==> src/rtl/button_event_decoder.sv <==
// Button event decoder: turns a debounced button level into single-cycle
// press / release / short / long / auto-repeat events, timed in prescaled ticks.
module button_event_decoder #(
  parameter int TICK_DIV     = 50000,
  parameter int LONG_TICKS   = 500,
  parameter int REPEAT_TICKS = 100,
  parameter int HOLD_W       = 16
) (
  input  logic              clk,
  input  logic              reset,
  input  logic              btn_db,
  output logic              press_pulse,
  output logic              release_pulse,
  output logic              short_pulse,
  output logic              long_pulse,
  output logic              repeat_pulse,
  output logic              held,
  output logic [HOLD_W-1:0] hold_ticks
);

  localparam int PRE_W = (TICK_DIV > 1) ? $clog2(TICK_DIV) : 1;
  localparam int REP_W = (REPEAT_TICKS > 0) ? $clog2(REPEAT_TICKS + 1) : 1;

  if ((LONG_TICKS < 1) ||
      (longint'(LONG_TICKS) > ((longint'(1) << HOLD_W) - longint'(1)))) begin : g_long_chk
    $error("LONG_TICKS must be >= 1 and fit in HOLD_W bits");
  end

  typedef enum logic [1:0] {
    S_IDLE,
    S_PRESSED,
    S_LONG
  } state_t;

  state_t             state_q, state_d;
  logic               btn_q, btn_d;
  logic [PRE_W-1:0]   pre_q, pre_d;
  logic [REP_W-1:0]   rep_q, rep_d;
  logic [HOLD_W-1:0]  hold_q, hold_d;
  logic               press_q, press_d;
  logic               release_q, release_d;
  logic               short_q, short_d;
  logic               long_q, long_d;
  logic               repeat_q, repeat_d;
  logic               rise, fall, tick;

  // Edge detection and the tick prescaler, restarted on every edge.
  always_comb begin
    btn_d = btn_db;
    rise  = btn_db & ~btn_q;
    fall  = ~btn_db & btn_q;
    tick  = (pre_q == PRE_W'(TICK_DIV - 1));
    if (rise || fall || tick) pre_d = '0;
    else                      pre_d = pre_q + PRE_W'(1);
  end

  // Next-state and registered event logic; a fall always beats a same-cycle tick.
  always_comb begin
    state_d   = state_q;
    hold_d    = hold_q;
    rep_d     = rep_q;
    press_d   = 1'b0;
    release_d = 1'b0;
    short_d   = 1'b0;
    long_d    = 1'b0;
    repeat_d  = 1'b0;
    case (state_q)
      S_IDLE: begin
        if (rise) begin
          state_d = S_PRESSED;
          press_d = 1'b1;
          hold_d  = '0;
          rep_d   = '0;
        end
      end
      S_PRESSED: begin
        if (fall) begin
          state_d   = S_IDLE;
          release_d = 1'b1;
          short_d   = 1'b1;
        end else if (tick) begin
          hold_d = hold_q + HOLD_W'(1);
          if (hold_q + HOLD_W'(1) == HOLD_W'(LONG_TICKS)) begin
            state_d = S_LONG;
            long_d  = 1'b1;
            rep_d   = '0;
          end
        end
      end
      S_LONG: begin
        if (fall) begin
          state_d   = S_IDLE;
          release_d = 1'b1;
        end else if (tick) begin
          if (hold_q != '1) hold_d = hold_q + HOLD_W'(1);
          if (REPEAT_TICKS != 0) begin
            if (rep_q + REP_W'(1) == REP_W'(REPEAT_TICKS)) begin
              repeat_d = 1'b1;
              rep_d    = '0;
            end else begin
              rep_d = rep_q + REP_W'(1);
            end
          end
        end
      end
      default: state_d = S_IDLE;
    endcase
  end

  // State, counter and event registers with synchronous reset.
  always_ff @(posedge clk) begin
    if (reset) begin
      state_q   <= S_IDLE;
      btn_q     <= 1'b0;
      pre_q     <= '0;
      rep_q     <= '0;
      hold_q    <= '0;
      press_q   <= 1'b0;
      release_q <= 1'b0;
      short_q   <= 1'b0;
      long_q    <= 1'b0;
      repeat_q  <= 1'b0;
    end else begin
      state_q   <= state_d;
      btn_q     <= btn_d;
      pre_q     <= pre_d;
      rep_q     <= rep_d;
      hold_q    <= hold_d;
      press_q   <= press_d;
      release_q <= release_d;
      short_q   <= short_d;
      long_q    <= long_d;
      repeat_q  <= repeat_d;
    end
  end

  assign press_pulse   = press_q;
  assign release_pulse = release_q;
  assign short_pulse   = short_q;
  assign long_pulse    = long_q;
  assign repeat_pulse  = repeat_q;
  assign held          = (state_q != S_IDLE);
  assign hold_ticks    = hold_q;

endmodule

==> config.mk <==
export PLATFORM = ihp-sg13g2
export DESIGN_NAME = button_event_decoder
export DESIGN_NICKNAME = d
export VERILOG_FILES = /design/src/rtl/button_event_decoder.sv
export SDC_FILE = /design/constraint.sdc
export NUM_CORES = 1
export LEC_CHECK = 0
export BUFFER_PORTS_ARGS = -buffer_cell sg13g2_buf_2
export CAP_MARGIN = 10
export CORE_MARGIN = 25
export CORE_UTILIZATION = 35
export CTS_CLUSTER_SIZE = 4
export DETAILED_ROUTE_END_ITERATION = 8
export HOLD_SLACK_MARGIN = 0.1
export SYNTH_ARGS = -nofsm -noshare
export SYNTH_HDL_FRONTEND = slang
export SYNTH_SLANG_ARGS = --single-unit
==> constraint.sdc <==
create_clock -name clk -period 3.8 [get_ports clk]
set_input_delay 0.38 -clock clk [delete_from_list [all_inputs] [get_ports clk]]
set_output_delay 0.38 -clock clk [all_outputs]
set_load 0.01 [all_outputs]
==> ihp-sg13g2_excerpts/config.mk <==
# From ihp-sg13g2/config.mk (excerpt)
# A value set with ?= is a default, which the design's own settings replace.
export DONT_USE_CELLS += \
sg13g2_lgcp_1 \
sg13g2_sighold \
sg13g2_slgcp_1 \
sg13g2_dfrbp_2
export IO_PLACER_V ?= Metal2
export IO_PLACER_H ?= Metal3
export CORE_MARGIN ?= 17.5
export PLACE_DENSITY ?= 0.65
export MIN_ROUTING_LAYER    ?= Metal2
export MAX_ROUTING_LAYER    ?= Metal5
==> ihp-sg13g2_excerpts/tech.lef <==
# From ihp-sg13g2/lef/sg13g2_tech.lef (excerpt)
LAYER Metal1
  TYPE ROUTING ;
  DIRECTION HORIZONTAL ;
  PITCH 0.42 ;
  WIDTH 0.16 ;
END Metal1
LAYER Metal2
  TYPE ROUTING ;
  DIRECTION VERTICAL ;
  PITCH 0.48 ;
  WIDTH 0.20 ;
END Metal2
LAYER Metal3
  TYPE ROUTING ;
  DIRECTION HORIZONTAL ;
  PITCH 0.42 ;
  WIDTH 0.20 ;
END Metal3
LAYER Metal4
  TYPE ROUTING ;
  DIRECTION VERTICAL ;
  PITCH 0.48 ;
  WIDTH 0.20 ;
END Metal4
LAYER Metal5
  TYPE ROUTING ;
  DIRECTION HORIZONTAL ;
  PITCH 0.42 ;
  WIDTH 0.20 ;
END Metal5
# From ihp-sg13g2/lef/sg13g2_stdcell.lef (excerpt)
SITE CoreSite
  CLASS CORE ;
  SIZE 0.48 BY 3.78 ;
END CoreSite
==> ihp-sg13g2_excerpts/setRC.tcl <==
# From ihp-sg13g2/setRC.tcl (excerpt)
# Resistance in kohm and capacitance in pF, per um of wire. Final timing uses extracted values instead.
set_layer_rc -layer Metal2 -resistance 2.53519E-03 -capacitance 1.69121E-04
set_layer_rc -layer Metal3 -resistance 1.54329E-03 -capacitance 1.82832E-04
set_layer_rc -layer Metal4 -resistance 6.31424E-04 -capacitance 1.66454E-04
set_layer_rc -layer Metal5 -resistance 6.84051E-04 -capacitance 8.57431E-05
set_wire_rc -signal -resistance 2.07259E-03 -capacitance 1.73072E-04
set_wire_rc -clock -resistance 2.48603E-03 -capacitance 1.44812E-04
==> ihp-sg13g2_excerpts/cells.lib <==
/* Parts of the Liberty data used for synthesis and timing (excerpt, values as in the source). It
   holds, for a selection of cell families, the type with the most instances after synthesis (run
   1). It also covers part of the worst setup path after synthesis (run 1). Some of that path's arcs
   have their delay table, in full. Where several tables fit an arc's edges, the slowest sets its
   delay; tables that set no delay on this path are left out. Other cells, attributes and tables are
   omitted. */
/* ihp-sg13g2/lib/sg13g2_stdcell_typ_1p20V_25C.lib */
library (sg13g2_stdcell_typ_1p20V_25C) {
  delay_model : table_lookup;
  capacitive_load_unit (1,pf);
  leakage_power_unit : "1pW";
  time_unit : "1ns";
  voltage_unit : "1V";
  nom_temperature : 25;
  nom_voltage : 1.2;
  operating_conditions (sg13g2_stdcell_typ_1p20V_25C) {
    process : 1;
    temperature : 25;
    voltage : 1.2;
  }
  lu_table_template (TIMING_DELAY_7x7ds1) {
    variable_1 : input_net_transition;
    variable_2 : total_output_net_capacitance;
  }
  cell (sg13g2_a21oi_1) {
    area : 9.072;
    cell_leakage_power : 114.477;
    pin (Y) {
      direction : "output";
      function : "!((A1*A2)+B1)";
    }
    pin (A1) {
      direction : "input";
      capacitance : 0.00301392;
    }
    pin (A2) {
      direction : "input";
      capacitance : 0.00304949;
    }
    pin (B1) {
      direction : "input";
      capacitance : 0.00287829;
    }
  }
  cell (sg13g2_a221oi_1) {
    area : 14.5152;
    pin (Y) {
      direction : "output";
      function : "!((A1*A2)+(B1*B2)+C1)";
      timing () {
        related_pin : "B1";
        timing_sense : negative_unate;
        timing_type : combinational;
        when : "(A1 * !A2 * B2 * !C1)";
        cell_rise (TIMING_DELAY_7x7ds1) {
          index_1 ("0.0186, 0.0966, 0.174, 0.3294, 0.6408, 1.263, 2.5074");
          index_2 ("0.001, 0.0234, 0.039, 0.0648, 0.108, 0.18, 0.3");
          values ( \
            "0.0954356, 0.296232, 0.433787, 0.660945, 1.04095, 1.67418, 2.72955", \
            "0.122105, 0.32595, 0.464102, 0.691878, 1.0722, 1.70558, 2.76193", \
            "0.141586, 0.351917, 0.490416, 0.718543, 1.0994, 1.73289, 2.78956", \
            "0.169938, 0.40228, 0.54362, 0.772564, 1.15366, 1.78748, 2.84372", \
            "0.207464, 0.48954, 0.64349, 0.881386, 1.26593, 1.90095, 2.95675", \
            "0.254606, 0.618826, 0.801697, 1.06937, 1.4767, 2.12261, 3.17955", \
            "0.323366, 0.80188, 1.03714, 1.36095, 1.83484, 2.5348, 3.6255" \
          );
        }
      }
    }
    pin (A1) {
      direction : "input";
      capacitance : 0.00296655;
    }
    pin (A2) {
      direction : "input";
      capacitance : 0.00300247;
    }
    pin (B1) {
      direction : "input";
      capacitance : 0.00292453;
    }
    pin (B2) {
      direction : "input";
      capacitance : 0.00302059;
    }
    pin (C1) {
      direction : "input";
      capacitance : 0.0028559;
    }
  }
  cell (sg13g2_buf_4) {
    area : 14.5152;
    pin (X) {
      direction : "output";
      function : "A";
      timing () {
        related_pin : "A";
        timing_sense : positive_unate;
        timing_type : combinational;
        cell_rise (TIMING_DELAY_7x7ds1) {
          index_1 ("0.0186, 0.0966, 0.174, 0.3294, 0.6408, 1.263, 2.5074");
          index_2 ("0.001, 0.0936, 0.156, 0.2592, 0.432, 0.72, 1.2");
          values ( \
            "0.0708627, 0.146472, 0.190494, 0.262318, 0.382614, 0.582578, 0.915767", \
            "0.112562, 0.189354, 0.233147, 0.305124, 0.425221, 0.625319, 0.958699", \
            "0.142069, 0.221334, 0.264958, 0.336668, 0.456993, 0.657009, 0.989728", \
            "0.186016, 0.270647, 0.313167, 0.384914, 0.504516, 0.704125, 1.03711", \
            "0.250398, 0.343617, 0.387176, 0.458528, 0.576566, 0.774763, 1.10751", \
            "0.343592, 0.452729, 0.497676, 0.567669, 0.685707, 0.882699, 1.21466", \
            "0.476174, 0.609273, 0.659483, 0.731131, 0.84833, 1.04444, 1.3752" \
          );
        }
      }
    }
    pin (A) {
      direction : "input";
      capacitance : 0.00370215;
    }
  }
  cell (sg13g2_dfrbpq_1) {
    area : 48.9888;
    cell_leakage_power : 510.516;
    pin (Q) {
      direction : "output";
      function : "IQ";
      timing () {
        related_pin : "CLK";
        timing_sense : non_unate;
        timing_type : rising_edge;
        cell_rise (TIMING_DELAY_7x7ds1) {
          index_1 ("0.0186, 0.0966, 0.174, 0.3294, 0.6408, 1.263, 2.5074");
          index_2 ("0.001, 0.0234, 0.039, 0.0648, 0.108, 0.18, 0.3");
          values ( \
            "0.156312, 0.221556, 0.264872, 0.336742, 0.456284, 0.655461, 0.98727", \
            "0.193883, 0.259702, 0.303134, 0.374646, 0.494267, 0.693571, 1.02603", \
            "0.219552, 0.28525, 0.328671, 0.400172, 0.519756, 0.718981, 1.05283", \
            "0.258003, 0.323679, 0.367198, 0.438686, 0.558207, 0.75734, 1.0894", \
            "0.313349, 0.378983, 0.422406, 0.494019, 0.613563, 0.812697, 1.14462", \
            "0.389671, 0.455303, 0.498808, 0.570266, 0.689911, 0.889149, 1.22102", \
            "0.492522, 0.55849, 0.601935, 0.673454, 0.793027, 0.992345, 1.32417" \
          );
        }
      }
    }
    pin (CLK) {
      direction : "input";
      capacitance : 0.00276968;
    }
    pin (D) {
      direction : "input";
      capacitance : 0.00141962;
    }
    pin (RESET_B) {
      direction : "input";
      capacitance : 0.00508666;
    }
    ff (IQ,IQN) {
      clear : "RESET_B'";
      clocked_on : "CLK";
      next_state : "D";
    }
  }
  cell (sg13g2_nand3_1) {
    area : 9.072;
    cell_leakage_power : 87.1848;
    pin (Y) {
      direction : "output";
      function : "!(A*B*C)";
    }
    pin (A) {
      direction : "input";
      capacitance : 0.00287977;
    }
    pin (B) {
      direction : "input";
      capacitance : 0.00300949;
    }
    pin (C) {
      direction : "input";
      capacitance : 0.00297917;
    }
  }
  cell (sg13g2_nor2_1) {
    area : 7.2576;
    cell_leakage_power : 82.9235;
    pin (Y) {
      direction : "output";
      function : "!(A+B)";
    }
    pin (A) {
      direction : "input";
      capacitance : 0.00304068;
    }
    pin (B) {
      direction : "input";
      capacitance : 0.00291906;
    }
  }
  cell (sg13g2_o21ai_1) {
    area : 9.072;
    cell_leakage_power : 126.64;
    pin (Y) {
      direction : "output";
      function : "!((A1+A2)*B1)";
    }
    pin (A1) {
      direction : "input";
      capacitance : 0.00337155;
    }
    pin (A2) {
      direction : "input";
      capacitance : 0.0033406;
    }
    pin (B1) {
      direction : "input";
      capacitance : 0.00320963;
    }
  }
}
; Word level (Yosys, flattened, before mapping)
; Index checks and enable logic that the tools add are counted.
[op_classes]
n_addsub = 3
eq_ne = 16
muxes = 25
n_bitwise = 9
n_reduce_logical = 15
[op_table]
columns = op, n
row1 = $mux W16, 6
row2 = $mux W7, 7
row3 = $pmux W16 S3, 1
row4 = $add A16 B1 Y16 const B, 2
row5 = $pmux W7 S3, 1
row6 = $eq A16 B16 Y1 const B, 1
row7 = $eq A16 B9 Y1 const B, 1
row8 = $ne A16 B16 Y1 const B, 1
row9 = $ne A2 B2 Y1 const B, 8
row10 = $reduce_and A7 Y1, 2
row11 = $mux W2, 5
row12 = $reduce_or A2 Y1, 5
row13 = $reduce_or A4 Y1, 2
row14 = $add A7 B1 Y7 const B, 1
row15 = $eq A7 B7 Y1 const B, 1
row16 = $not A1 Y1, 7
row17 = $ne A3 B3 Y1 const B, 2
row18 = $pmux W2 S3, 1
row19 = $mux W1, 4
row20 = $reduce_and A4 Y1, 1
row21 = $reduce_bool A3 Y1, 1
row22 = $and A1 B1 Y1, 2
row23 = $eq A2 B1 Y1 const B, 1
row24 = $eq A2 B2 Y1 const B, 1
row25 = 3 further kinds, 4
[word_totals]
reg_bits = 47
input_bits = 3
output_inout_bits = 22
word_cells = 78

; Depth between registers and ports, before layout
; Gate-level depths: netlist (run 1).
[depth]
word_depth = 6
mapped_depth = 8
depth_no_buf = 6

; Worst setup path before layout (run 1)
; OpenSTA, ideal clock, no wires.
[synth_path]
path_type = flip-flop to flip-flop
start = reg hold_q[0], in the netlist hold_ticks[0]
end = reg hold_q[10], in the netlist hold_ticks[10]
arrival_time_ns = 1.268
required_time_ns = 3.674
path_slack_ns = 2.405
stages_incl_launch_ff = 8
n_path_buf = 1
synth_period_minus_slack_ns = 1.395
cell_sequence = dfrbpq_1 > nand4_1 > or4_1 > a221oi_1 > a21o_1 > buf_4 > o21ai_1 > a21oi_1
[synth_via]
elab_chain_cells = 5
word_cells_on_any_way = 10
classes_between = add/sub (1) / eq/ne (2) / mux (6) / reduce/logical (1)
[synth_rtl]
columns = element, line_no
row1 = "start, declared", 39  ; logic [HOLD_W-1:0] hold_q, hold_d;
row2 = "start signal, assigned", 128  ; hold_q <= hold_d;
row3 = $add A16 B1 Y16, "82, 95"
row4 = $mux W16, 95  ; if (hold_q != '1) hold_d = hold_q + HOLD_W'(1);
row5 = $mux W16, 94  ; end else if (tick) begin
row6 = $mux W16, 91  ; if (fall) begin
row7 = $pmux W16 S3, 67  ; case (state_q)
; Parallel ways exist; a longest one is shown, timed or not. The select of a mux whose other input is x is not followed.
; A chain may end at the register's enable or synchronous reset.

; Worst setup path after layout (run 1)
[layout_path]
start = reg hold_q[0], in the netlist hold_ticks[0]
end = reg hold_q[14], in the netlist hold_ticks[14]
; Same word-level chain as after synthesis.

; Use of the excerpt's cells after synthesis (run 1)
[synth_cell_usage]
columns = lib_cell, n, area_um2
row1 = dfrbpq_1, 47, 2302.5
row2 = nor2_1, 40, 290.3
row3 = a21oi_1, 24, 217.7
row4 = o21ai_1, 20, 181.4
row5 = nand3_1, 19, 172.4
row6 = a221oi_1, 7, 101.6
row7 = buf_4, 1, 14.5
row8 = other types (25), 141, 1413.3
row9 = total, 299, 4693.8

; Worst setup path after synthesis (run 1), arc by arc
; OpenSTA, ideal clock, no wires.
[synth_launch]
path_type = flip-flop to flip-flop
launch_clk_at_ns = 0.0000
[synth_path_arcs]
columns = lib_cell, pins, edge_in_out, in_slew_ns, load_pF, arc_delay_ns, out_arrival_ns
row1 = dfrbpq_1, CLK -> Q, rise -> rise, 0.0000, 0.0331, 0.2393, 0.2393
row2 = nand4_1, D -> Y, rise -> fall, 0.1419, 0.0144, 0.2300, 0.4693
row3 = or4_1, A -> X, fall -> fall, 0.1989, 0.0057, 0.2543, 0.7237
row4 = a221oi_1, B1 -> Y, fall -> rise, 0.0515, 0.0079, 0.1689, 0.8926
row5 = a21o_1, B1 -> X, rise -> rise, 0.1676, 0.0073, 0.1262, 1.0188
row6 = buf_4, A -> X, rise -> rise, 0.0474, 0.0342, 0.1135, 1.1323
row7 = o21ai_1, A1 -> Y, rise -> fall, 0.0515, 0.0030, 0.0665, 1.1988
row8 = a21oi_1, A2 -> Y, fall -> rise, 0.0522, 0.0014, 0.0696, 1.2683
[synth_capture]
arrival_time_ns = 1.2683
required_time_ns = 3.6738
path_slack_ns = 2.4054

==> reports/metrics.yaml, run 1 <==
die:
  taps: 0
  io_pins: 25
  dieArea_um2: 27490
  core_area_um2: 13060
  initial_utilization_pct: 35.93
  die_h_um: 165.8
  die_w_um: 165.8
  core.rowCount: 30
setup_path:
  slowest_stage: "nand4_1"
  cp-start-kind: "flip-flop"
  end_kind: "flip-flop"
  cpPeakStageDelay_ns: 0.31
  crit_chain: "nand4_1 > or4_1 > a221oi_1 > a21o_1 > buf_1 > o21ai_1 > a21oi_1"
  worstPathRequired_ns: 3.90
  worstPathArrival_ns: 1.87
  cp_max_fo: 8
  critPathKind: "flip-flop to flip-flop"
yosys:
  synth_top_area_cell: "dfrbpq_1"
  postSynthAreaPerCell_um2: 15.70
  synth_comb_area_leader: "simple AND/OR/NAND/NOR gates"
  synth.cell_area_um2: 4694
  ys_types: 32
  synth_seq_cells: 47
  synth_compound_area_share_pct: 13.03
  ys_seq_area_share_pct: 49.05
  synthCells: 299
  netlist_top_cells_area: "dfrbpq_1 (49%), nor2_1 (6.2%), a21oi_1 (4.6%), o21ai_1 (3.9%), nand4_1 (3.7%)"
  ys_warn_count: 1
  synth_mux_area_share_pct: 0.3866
  synth.top_cell.area_share_pct: 49.05
  synth-xor-area-share_pct: 4.329
  synth-simple-area-share_pct: 28.61
drt:
  final_antenna_net_count: 0
  routed_wl_um: 8250
  num_vias: 2290
  wl_metal4_um: 497
  routedWlPerCell_um: 21.83
  wl_metal2_um: 4257
  drt_pre_antenna_iters: 4
  viasPerCell: 6.058
  drc: 0
  dr.first_iter.drc_count: 151
  route.metal3.wl_um: 3482
sta:
  final-setup-viol-count: 0
  skew_ns: 0.003437
  fin_tns_setup_ns: 0
  worst_slew_pin_slew_ns: 0.3397
  post-route-min-period_ns: 1.765
  hold_viol_final: 0
  clock.fmax_mhz: 566.5
  fanout_violations: 0
  slew_viol_final: 0
  min_period_over_period_pct: 46.45
  hold_slack_ns: 0.3167
  timing.slew.headroom_pct: 86.45
  grt_setup_unrepaired: "false"
status:
  status: "finished clean"
final_layout:
  syn_to_final_growth_pct: 13.95
  drive_above_1_share_pct: 9.259
  diodes: 0
  fin_nets: 382
  layout_common_cells: "dfrbpq_1 (47), tiehi (47), nor2_1 (40)"
cts:
  cts_tree: "done"
  clock_sinks: 47
  cts_resized: 0
  cts_hold_buffers: 0
  cts.clk_slew.worst_paths_ns: 0.05
  cts_root_buf: "buf_4"
  clk_latency_ns: 0.23
  cts_setup_buffers: 0
  cts_max_path_buffers: 2
  h-tree-depth: 3
  cts-buffers-inserted: 9
global_route:
  grt_use_total_pct: 4.177
  grt_pass1_wl_um: 13580
  grt_start_max_net_pins: 9
  grt_pass1_vias: 2271
  antenna_found_initial: 0
  grt_overflow: 0
placement:
  port_buffers: 24
  post-dp-hpwl_um: 6380
  place_congestion: 0.4557
worst_hold_path:
  hp-class: "flip-flop to flip-flop"
run:
  cap_viol_max_count: 0
pwr:
  power.leakage_nw: 489.0
  vdd_drop_max_mv: 2.110
  p_per_area_nw_per_um2: 169.2
[per-stage QoR]
stage          area [um^2]  instances  power, mW  util (%)  setup WS, ns
2_1_floorplan         5028        345     0.7103         -         2.405
3_3_place_gp          5213        368     0.7196     39.90         2.061
3_5_place_dp          5213        368     0.7200     39.90         2.040
4_1_cts               5349        378     0.9136     40.94         2.025
5_1_grt               5349        378     0.9391     40.94         1.835
6_report              5349        378     0.9053     40.94         2.035
[per-layer routing]
layer | GRT usage (%) | share of wire, %
Metal2 | 11.15 | 52
Metal3 | 6.060 | 42
Metal4 | 0.07987 | 6.0
Metal5 | 0 | 0.16
[cells by family (layout without fill, tap and decap cells)]
family / after synthesis / after routing
and+or+nand+nor: 146 / 146
buffers and inverters: 30 / 63
xor gates and xnor gates: 14 / 14
muxes: 1 / 1
other: 1 / 47
DFF: 47 / 47
AOI/OAI and AO/OA: 60 / 60
[power by group]
part	internal (mW)	total (mW)	switching [mW]
combinational	0.0108	0.0384	0.0276
sequential	0.671	0.673	0.00202
clock	0.0879	0.194	0.105
total	0.770	0.905	0.135
[Yosys cell counts]
| library cell | n |
|---|---|
| dfrbpq_1 | 47 |
| nor2_1 | 40 |
| a21oi_1 | 24 |
| o21ai_1 | 20 |
| inv_1 | 19 |
| nand2_1 | 19 |
| nand3_1 | 19 |
| nand4_1 | 16 |
| buf_1 | 8 |
| nor3_1 | 8 |
| a21o_1 | 7 |
| a221oi_1 | 7 |
| nor4_1 | 7 |
| or2_1 | 7 |
| xnor2_1 | 7 |
| xor2_1 | 7 |
| nand2b_1 | 5 |
| nor2b_1 | 5 |
| and2_1 | 4 |
| or4_1 | 4 |
| and4_1 | 3 |
| nand3b_1 | 3 |
| a22oi_1 | 2 |
| and3_1 | 2 |
| or3_1 | 2 |
| buf_2 | 1 |
| buf_4 | 1 |
| buf_8 | 1 |
| mux2_1 | 1 |
| nor3_2 | 1 |
| nor4_2 | 1 |
| tiehi | 1 |
[registers in the layout, summed over array words and instances (netlist names)]
| name | count |
|---|---|
| repeat_pulse | 1 |
| pre_q | 16 |
| rep_q | 7 |
| long_pulse | 1 |
| state_q | 2 |
| release_pulse | 1 |
| press_pulse | 1 |
| short_pulse | 1 |
| btn_q | 1 |
| hold_ticks | 16 |
[final timing paths]
kind | startpoint | end | slack [ns] | cells after the start
max | hold_ticks[0]$_SDFFE_PP0P_ | hold_ticks[14]$_SDFFE_PP0P_ | 2.03 | 7
min | pre_q[0]$_SDFF_PP0_ | pre_q[0]$_SDFF_PP0_ | 0.32 | 1
max reg2reg | hold_ticks[0]$_SDFFE_PP0P_ | hold_ticks[14]$_SDFFE_PP0P_ | 2.03 | 7
min reg2reg | pre_q[0]$_SDFF_PP0_ | pre_q[0]$_SDFF_PP0_ | 0.32 | 1
[final cells by class]
cell class / count / area (um^2)
multi-input cells: 221 / 2175
clock inverters: 1 / 5.443
tie cells: 47 / 341.1
inverters: 19 / 103.4
fillers: 847 / 7715
repair buffers: 34 / 290.3
clock buffers: 9 / 130.6
flip-flops and latches: 47 / 2302
[critical path, delay by kind of cell, from the launching register on]
kind / cells / cell delay (ns)
compound gates: 4 / 0.58
buf+inv: 1 / 0.19
flops: 1 / 0.27
simple gates: 2 / 0.60
Power figures use the tool's default switching activity.
==> run 2, diff against run 1 <==
Clock period 3.8 ns to 1.8 ns, I/O delays scaled along.
==> run 2 against run 1 <==
Final cell count rose by 1.6%. Combinational power rose by 120%. First-iteration DRC count shrank 11%. Flip-flop and latch count unchanged. Clock-buffer cell count unchanged. Sequential share of layout area fell by 0.43 points. Sequential power is 110% higher. Routed wire length rose by 3.9%. Non-clock buffer count rose by 6. Critical path depth fell by 1. Global-route usage increased by 0.11 points. Critical path type unchanged. Largest cell class unchanged. Largest power group unchanged.
==> reports/metrics.yaml, run 2 (synthesized netlist as in run 1, its figures left out) <==
drt:
  routed_wl_um: 8569  # was 8250 um
  wl_metal2_um: 4571  # was 4257 um
  drt_pre_antenna_iters: 4  # unchanged
  routedWlPerCell_um: 22.32  # was 21.83 um
  drc: 0  # unchanged
  viasPerCell: 6.003  # was 6.058
  final_antenna_net_count: 0  # unchanged
  wl_metal4_um: 334  # was 497 um
  route.metal3.wl_um: 3623  # was 3482 um
  num_vias: 2305  # was 2,290
  dr.first_iter.drc_count: 134  # was 151
pwr:
  power.leakage_nw: 486.5  # was 489.0 nW
  vdd_drop_max_mv: 3.835  # was 2.110 mV
  switching_share_pct: 15.12  # was 14.89%
  p_int_mw: 1.627  # was 0.7700 mW
  p_comb_share_pct: 4.4  # was 4.2%
  seqPwrFrac_pct: 74.1  # was 74.4%
  p_clk_share_pct: 21.5  # was 21.4%
  p_per_area_nw_per_um2: 354.9  # was 169.2 nW/um^2
  switchingPower_mw: 0.2900  # was 0.1348 mW
die:
  die_w_um: 165.8  # unchanged
  taps: 0  # unchanged
  die_h_um: 165.8  # unchanged
  core.rowCount: 30  # unchanged
  dieArea_um2: 27490  # unchanged
  initial_utilization_pct: 35.93  # unchanged
  core_area_um2: 13060  # unchanged
  io_pins: 25  # unchanged
setup_path:
  worstPathArrival_ns: 1.70  # was 1.87 ns
  worstPathRequired_ns: 1.88  # was 3.90 ns
  critPathTopFamily: "simple AND/OR/NAND/NOR gates"  # unchanged
  cp-start-kind: "flip-flop"  # unchanged
  cp_max_fo: 7  # was 8
  path_buf_inv: 1  # unchanged
  crit_top_cell: "and4_1"
  cpPeakStageDelay_ns: 0.28  # was 0.31 ns
  end_kind: "flip-flop"  # unchanged
  slowest_stage: "nand3_1"  # was nand4_1
  crit_chain: "and4_1 > buf_1 > and4_1 > nand3_1 > or2_1 > a221oi_1"  # was nand4_1 > or4_1 > a221oi_1 > a21o_1 > buf_1 > o21ai_1 > a21oi_1
  critPathKind: "flip-flop to flip-flop"  # unchanged
status:
  status: "finished clean"  # unchanged
final_layout:
  drive_above_1_share_pct: 9.375  # was 9.259%
  layout_common_cells: "dfrbpq_1 (47), tiehi (47), nor2_1 (40)"  # unchanged
  syn_to_final_growth_pct: 15.11  # was 13.95%
  diodes: 0  # unchanged
  post-route-util_pct: 41.36  # was 40.94%
  fin_nets: 388  # was 382
  fin_cells: 384  # was 378
placement:
  place_congestion: 0.4580  # was 0.4557
  post-dp-hpwl_um: 6549  # was 6380 um
  place_inst: 373  # was 368
  port_buffers: 24  # unchanged
  post-place-ws_ns: 0.2022  # was 2.040 ns
cts:
  cts_resized: 0  # unchanged
  cts_tree: "done"  # unchanged
  clk_latency_ns: 0.23  # about the same
  cts_hold_buffers: 0  # unchanged
  clock_sinks: 47  # unchanged
  cts_root_buf: "buf_4"  # unchanged
  cts_max_path_buffers: 2  # unchanged
  cts.clk_slew.worst_paths_ns: 0.04  # was 0.05 ns
  cts_setup_buffers: 0  # unchanged
  cts-buffers-inserted: 9  # unchanged
  h-tree-depth: 3  # unchanged
global_route:
  grt_start_max_net_pins: 9  # unchanged
  grt_use_total_pct: 4.286  # was 4.177%
  top_usage_layer: "Metal2"  # unchanged
  metal2_usage_pct: 11.20  # was 11.15%
  grt_pass1_wl_um: 13960  # was 13,580 um
  metal4_usage_pct: 0.1278  # was 0.07987%
  use_metal3_pct: 6.370  # was 6.060%
  grt_overflow: 0  # unchanged
  grt_pass1_vias: 2306  # was 2,271
  antenna_found_initial: 0  # unchanged
sta:
  worst_slew_pin_slew_ns: 0.3310  # was 0.3397 ns
  skew_ns: 0.006080  # was 0.003437 ns
  post-route-min-period_ns: 1.618  # was 1.765 ns
  hold_slack_ns: 0.1510  # was 0.3167 ns
  slew_viol_final: 0  # unchanged
  timing.slew.headroom_pct: 86.80  # was 86.45%
  setup_slack_ns: 0.1823  # was 2.035 ns
  fin_tns_setup_ns: 0  # unchanged
  min_period_over_period_pct: 89.87  # was 46.45%
  hold_viol_final: 0  # unchanged
  final-setup-viol-count: 0  # unchanged
  fanout_violations: 0  # unchanged
  grt_setup_unrepaired: "false"  # unchanged
  clock.fmax_mhz: 618.2  # was 566.5 MHz
worst_hold_path:
  hp-class: "input port to flip-flop"  # was flip-flop to flip-flop
run:
  cap_viol_max_count: 0  # unchanged
run 2: cell types whose count changed in the layout (fill, tap and decap cells not counted):
cell	before	now
buf_2	24	25
buf_1	10	14
dlygate4sd3_1	0	1
run 2: area by class of cell:
cell class                      count  area, um^2
Clock buffer                        9       130.6
Inverter                           19       103.4
Timing Repair Buffer               40       344.7
Tie cell                           47       341.1
Sequential cell                    47        2302
Clock inverter                      1       5.443
Fill cell                         850        7660
Multi-Input combinational cell    221        2175
run 2: routing by layer:
metal	vias to the layer above	part of all wire [%]
Metal5	-	0.46
Metal2	1030	53
Metal4	2	3.9
Metal1	1218	-
Metal3	55	42
run 2: final timing paths:
kind                        from  slack, ns                          end  cells after the start
min                        reset       0.15   hold_ticks[0]$_SDFFE_PP0P_                      2
max reg2reg  pre_q[0]$_SDFF_PP0_       0.18  hold_ticks[12]$_SDFFE_PP0P_                      6
min reg2reg  pre_q[0]$_SDFF_PP0_       0.32          pre_q[0]$_SDFF_PP0_                      1
max          pre_q[0]$_SDFF_PP0_       0.18  hold_ticks[12]$_SDFFE_PP0P_                      6
run 2: through the flow:
stage | power, mW | cell area [um^2]
floorplan | 1.499 | 5028
global placement | 1.521 | 5251
detailed placement | 1.521 | 5251
global route | 1.983 | 5403
CTS | 1.935 | 5387
finish | 1.917 | 5403
run 2: worst register-to-register path: stages (launching register included):
cell,delay [ns]
dfrbpq_1,0.23
and4_1,0.24
buf_1,0.13
and4_1,0.26
nand3_1,0.28
or2_1,0.17
a221oi_1,0.16
run 2: power by group through the flow:
stage	combinational, mW	clock (mW)	sequential [mW]
final	0.0836	0.412	1.42
after global routing	0.0944	0.469	1.42
after CTS	0.0813	0.433	1.42
after detailed placement	0.0807	0	1.44
after global placement	0.0807	0	1.44
after floorplan	0.0596	0	1.44
==> run 3, diff against run 2 <==
Settings changed: ABC_AREA set to 1.
==> run 3 against run 2 <==
Critical path type unchanged. Register-to-register slack worse by 0.21 ns. Sequential share of layout area is 2.5 points lower. Maximum frequency is 12% lower. Die area is 3.3% lower. Largest cell class unchanged. Clock power hardly changed. The flow now finishes with violations (setup timing). Area after synthesis is 4.8% lower. Combinational power grew to 4.7 times the previous value.
==> reports/metrics.yaml, run 3 <==
placement:
  dpl_cell_area_um2: 5244  # was 5251 um^2
  post-dp-hpwl_um: 6026  # was 6549 um
  post-place-ws_ns: -0.04794  # was 0.2022 ns
  port_buffers: 24  # unchanged
  place_inst: 406  # was 373
  place_congestion: 0.4743  # was 0.4580
yosys:
  postSynthAreaPerCell_um2: 14.52  # was 15.70 um^2
  synth-simple-area-share_pct: 29.67  # was 28.61%
  synth-xor-area-share_pct: 1.948  # was 4.329%
  synthCells: 308  # was 299
  synth.top_cell.area_share_pct: 51.51  # was 49.05%
  synth_seq_cells: 47  # unchanged
  netlist_top_cells_area: "dfrbpq_1 (52%), nor2_1 (9.1%), nand2_1 (5.8%), inv_1 (5.1%), nor3_1 (4.3%)"  # was dfrbpq_1 (49%), nor2_1 (6.2%), a21oi_1 (4.6%), o21ai_1 (3.9%), nand4_1 (3.7%)
  synth.cell_area_um2: 4471  # was 4694 um^2
  yosysMostFrequentCell: "nor2_1"  # was dfrbpq_1
  synth_comb_area_leader: "simple AND/OR/NAND/NOR gates"  # unchanged
  synth_top_area_cell: "dfrbpq_1"  # unchanged
  synth_common_cells: "nor2_1 (56), dfrbpq_1 (47), inv_1 (42)"  # was dfrbpq_1 (47), nor2_1 (40), a21oi_1 (24)
  ys_warn_count: 1  # unchanged
  ys_seq_area_share_pct: 51.51  # was 49.05%
  synth_compound_area_share_pct: 9.122  # was 13.03%
  ys.flop_type: "dfrbpq_1"  # unchanged
  synth_mux_area_share_pct: 0  # was 0.3866%
  ys_types: 29  # was 32
die:
  die_w_um: 163.0  # was 165.8 um
  initial_utilization_pct: 36.31  # was 35.93%
  core.rowCount: 29  # was 30
  die_h_um: 163.0  # was 165.8 um
  dieArea_um2: 26580  # was 27,490 um^2
  taps: 0  # unchanged
  io_pins: 25  # unchanged
  core_area_um2: 12310  # was 13,060 um^2
sta:
  clock.fmax_mhz: 545.7  # was 618.2 MHz
  slew_viol_final: 0  # unchanged
  timing.slew.headroom_pct: 85.12  # was 86.80%
  final-setup-viol-count: 7  # was 0
  fanout_violations: 0  # unchanged
  post-route-min-period_ns: 1.833  # was 1.618 ns
  fin_tns_setup_ns: -0.1537  # was 0 ns
  grt_setup_unrepaired: "true"  # was false
  min_period_over_period_pct: 101.8  # was 89.87%
  worst_slew_pin_slew_ns: 0.3730  # was 0.3310 ns
  hold_slack_ns: 0.1328  # was 0.1510 ns
  hold_viol_final: 0  # unchanged
  setup_slack_ns: -0.03257  # was 0.1823 ns
  skew_ns: 0.007661  # was 0.006080 ns
setup_path:
  critPathKind: "flip-flop to flip-flop"  # unchanged
  end_kind: "flip-flop"  # unchanged
  r2r_start: "hold_ticks[0]$_SDFFE_PP0P_"  # was pre_q[0]$_SDFF_PP0_
  worstReg2RegEnd: "rep_q[3]$_SDFFE_PP0P_"  # was hold_ticks[12]$_SDFFE_PP0P_
  worstPathArrival_ns: 1.94  # was 1.70 ns
  ff2ff_path_depth: 15  # was 6
  ff2ff_setup_slack_ns: -0.03  # was 0.18 ns
  worstPathRequired_ns: 1.91  # was 1.88 ns
  cp-start-kind: "flip-flop"  # unchanged
  cp_max_fo: 6  # was 7
cts:
  clock_sinks: 47  # unchanged
  cts_max_path_buffers: 2  # unchanged
  cts-buffers-inserted: 9  # unchanged
  cts.clk_slew.worst_paths_ns: 0.05  # was 0.04 ns
  cts_root_buf: "buf_4"  # unchanged
  cts_tree: "done"  # unchanged
  clk_latency_ns: 0.23  # about the same
  h-tree-depth: 3  # unchanged
worst_hold_path:
  hold_start: "reset"  # unchanged
  hp-class: "input port to flip-flop"  # unchanged
  min_to: "press_pulse$_SDFF_PP0_"  # was hold_ticks[0]$_SDFFE_PP0P_
  worstHoldPathCells: 2  # unchanged
pwr:
  p_clk_share_pct: 17.7  # was 21.5%
  vdd_drop_max_mv: 8.061  # was 3.835 mV
  seqPwrFrac_pct: 65.3  # was 74.1%
  p_comb_share_pct: 17.0  # was 4.4%
  power.leakage_nw: 428.6  # was 486.5 nW
  switchingPower_mw: 0.4807  # was 0.2900 mW
  p_per_area_nw_per_um2: 403.9  # was 354.9 nW/um^2
  switching_share_pct: 20.67  # was 15.12%
  fin_total_pwr_mw: 2.326  # was 1.917 mW
  p_int_mw: 1.845  # was 1.627 mW
global_route:
  grt_pass1_vias: 2211  # was 2,306
  grt_start_max_net_pins: 9  # unchanged
  grt_use_total_pct: 4.117  # was 4.286%
  antenna_found_initial: 0  # unchanged
  grt_pass1_wl_um: 12540  # was 13,960 um
  grt_overflow: 0  # unchanged
drt:
  dr.first_iter.drc_count: 74  # was 134
  num_vias: 2293  # was 2,305
  viasPerCell: 5.153  # was 6.003
  routed_wl_um: 8069  # was 8569 um
  final_antenna_net_count: 0  # unchanged
  routedWlPerCell_um: 18.13  # was 22.32 um
  drt_pre_antenna_iters: 4  # unchanged
  drc: 0  # unchanged
final_layout:
  post-route-util_pct: 46.77  # was 41.36%
  final_area_um2: 5759  # was 5403 um^2
  final_common_cell: "buf_1"
  syn_to_final_growth_pct: 28.82  # was 15.11%
  diodes: 0  # unchanged
  layout_common_cells: "buf_1 (54), nor2_1 (52), tiehi (47)"  # was dfrbpq_1 (47), tiehi (47), nor2_1 (40)
  fin_nets: 449  # was 388
  drive_above_1_share_pct: 18.43  # was 9.375%
  fin_cells: 445  # was 384
status:
  violations: "setup timing"
  status: "finished with violations"  # was finished clean
run:
  cap_viol_max_count: 0  # unchanged
-- run 3: how the worst max path moves through the flow --
stage | startpoint | to | slack, ns | depth (start not counted)
6_report | hold_ticks[0]$_SDFFE_PP0P_ | rep_q[3]$_SDFFE_PP0P_ | -0.03 | 15
3_5_place_dp | pre_q[0]$_SDFF_PP0_ | pre_q[15]$_SDFF_PP0_ | -0.05 | 22
4_1_cts | hold_ticks[0]$_SDFFE_PP0P_ | rep_q[6]$_SDFFE_PP0P_ | 0.005 | 16
5_1_grt | hold_ticks[0]$_SDFFE_PP0P_ | rep_q[6]$_SDFFE_PP0P_ | -0.17 | 15
2_1_floorplan | hold_ticks[1]$_SDFFE_PP0P_ | rep_q[6]$_SDFFE_PP0P_ | 0.07 | 14
3_3_place_gp | pre_q[0]$_SDFF_PP0_ | pre_q[15]$_SDFF_PP0_ | 0.02 | 22
-- run 3: kinds of logic (layout without fill, tap and decap cells) --
| group | Yosys count | after routing |
|---|---|---|
| AOI/OAI and AO/OA | 41 | 41 |
| xor gates and xnor gates | 6 | 6 |
| buffers and inverters | 55 | 146 |
| DFF | 47 | 47 |
| other | 1 | 47 |
| and+or+nand+nor | 158 | 158 |
-- run 3: cell type report --
class	count	area, um^2
clock buffer	9	130.6
clock inverter	1	5.443
fill	761	6554
inverter	48	277.6
multi-input combinational	205	1903
sequential	47	2310
tie	47	341.1
timing repair buffer	88	791.1
-- run 3: routing by layer --
layer   vias up  wire length, um  track usage, %
Metal1     1270                -               -
Metal2      982             4479           10.40
Metal3       37             3338           6.500
Metal4        4              227               0
Metal5        -               24               0
-- run 3: worst max-delay path: stages, from the launching register on --
cell and delay (ns):
dfrbpq_2 0.19, nand2_2 0.06, nor3_2 0.14, nand4_1 0.14
nor3_1 0.11, nand3_1 0.13, nor3_2 0.15, buf_1 0.11
xnor2_1 0.10, nand3_1 0.14, nand2_2 0.06, nand2_2 0.11
inv_4 0.05, buf_1 0.08, a21o_1 0.11, a21oi_1 0.03
-- run 3: power groups by stage --
stage / Sequential (mW) / Clock, mW / Combinational, mW
after floorplan: 1.54 / 0 / 0.216
after global placement: 1.54 / 0 / 0.328
after detailed placement: 1.54 / 0 / 0.332
after CTS: 1.52 / 0.431 / 0.336
after global routing: 1.52 / 0.470 / 0.441
final: 1.52 / 0.412 / 0.395
-- run 3: what timing repair did --
item,in CTS,in global routing
pin swaps,0,9
hold endpoints to repair,1,0
gates resized for setup,2,32
hold buffers,1,0
setup buffers,0,29
setup endpoints to repair,2,29
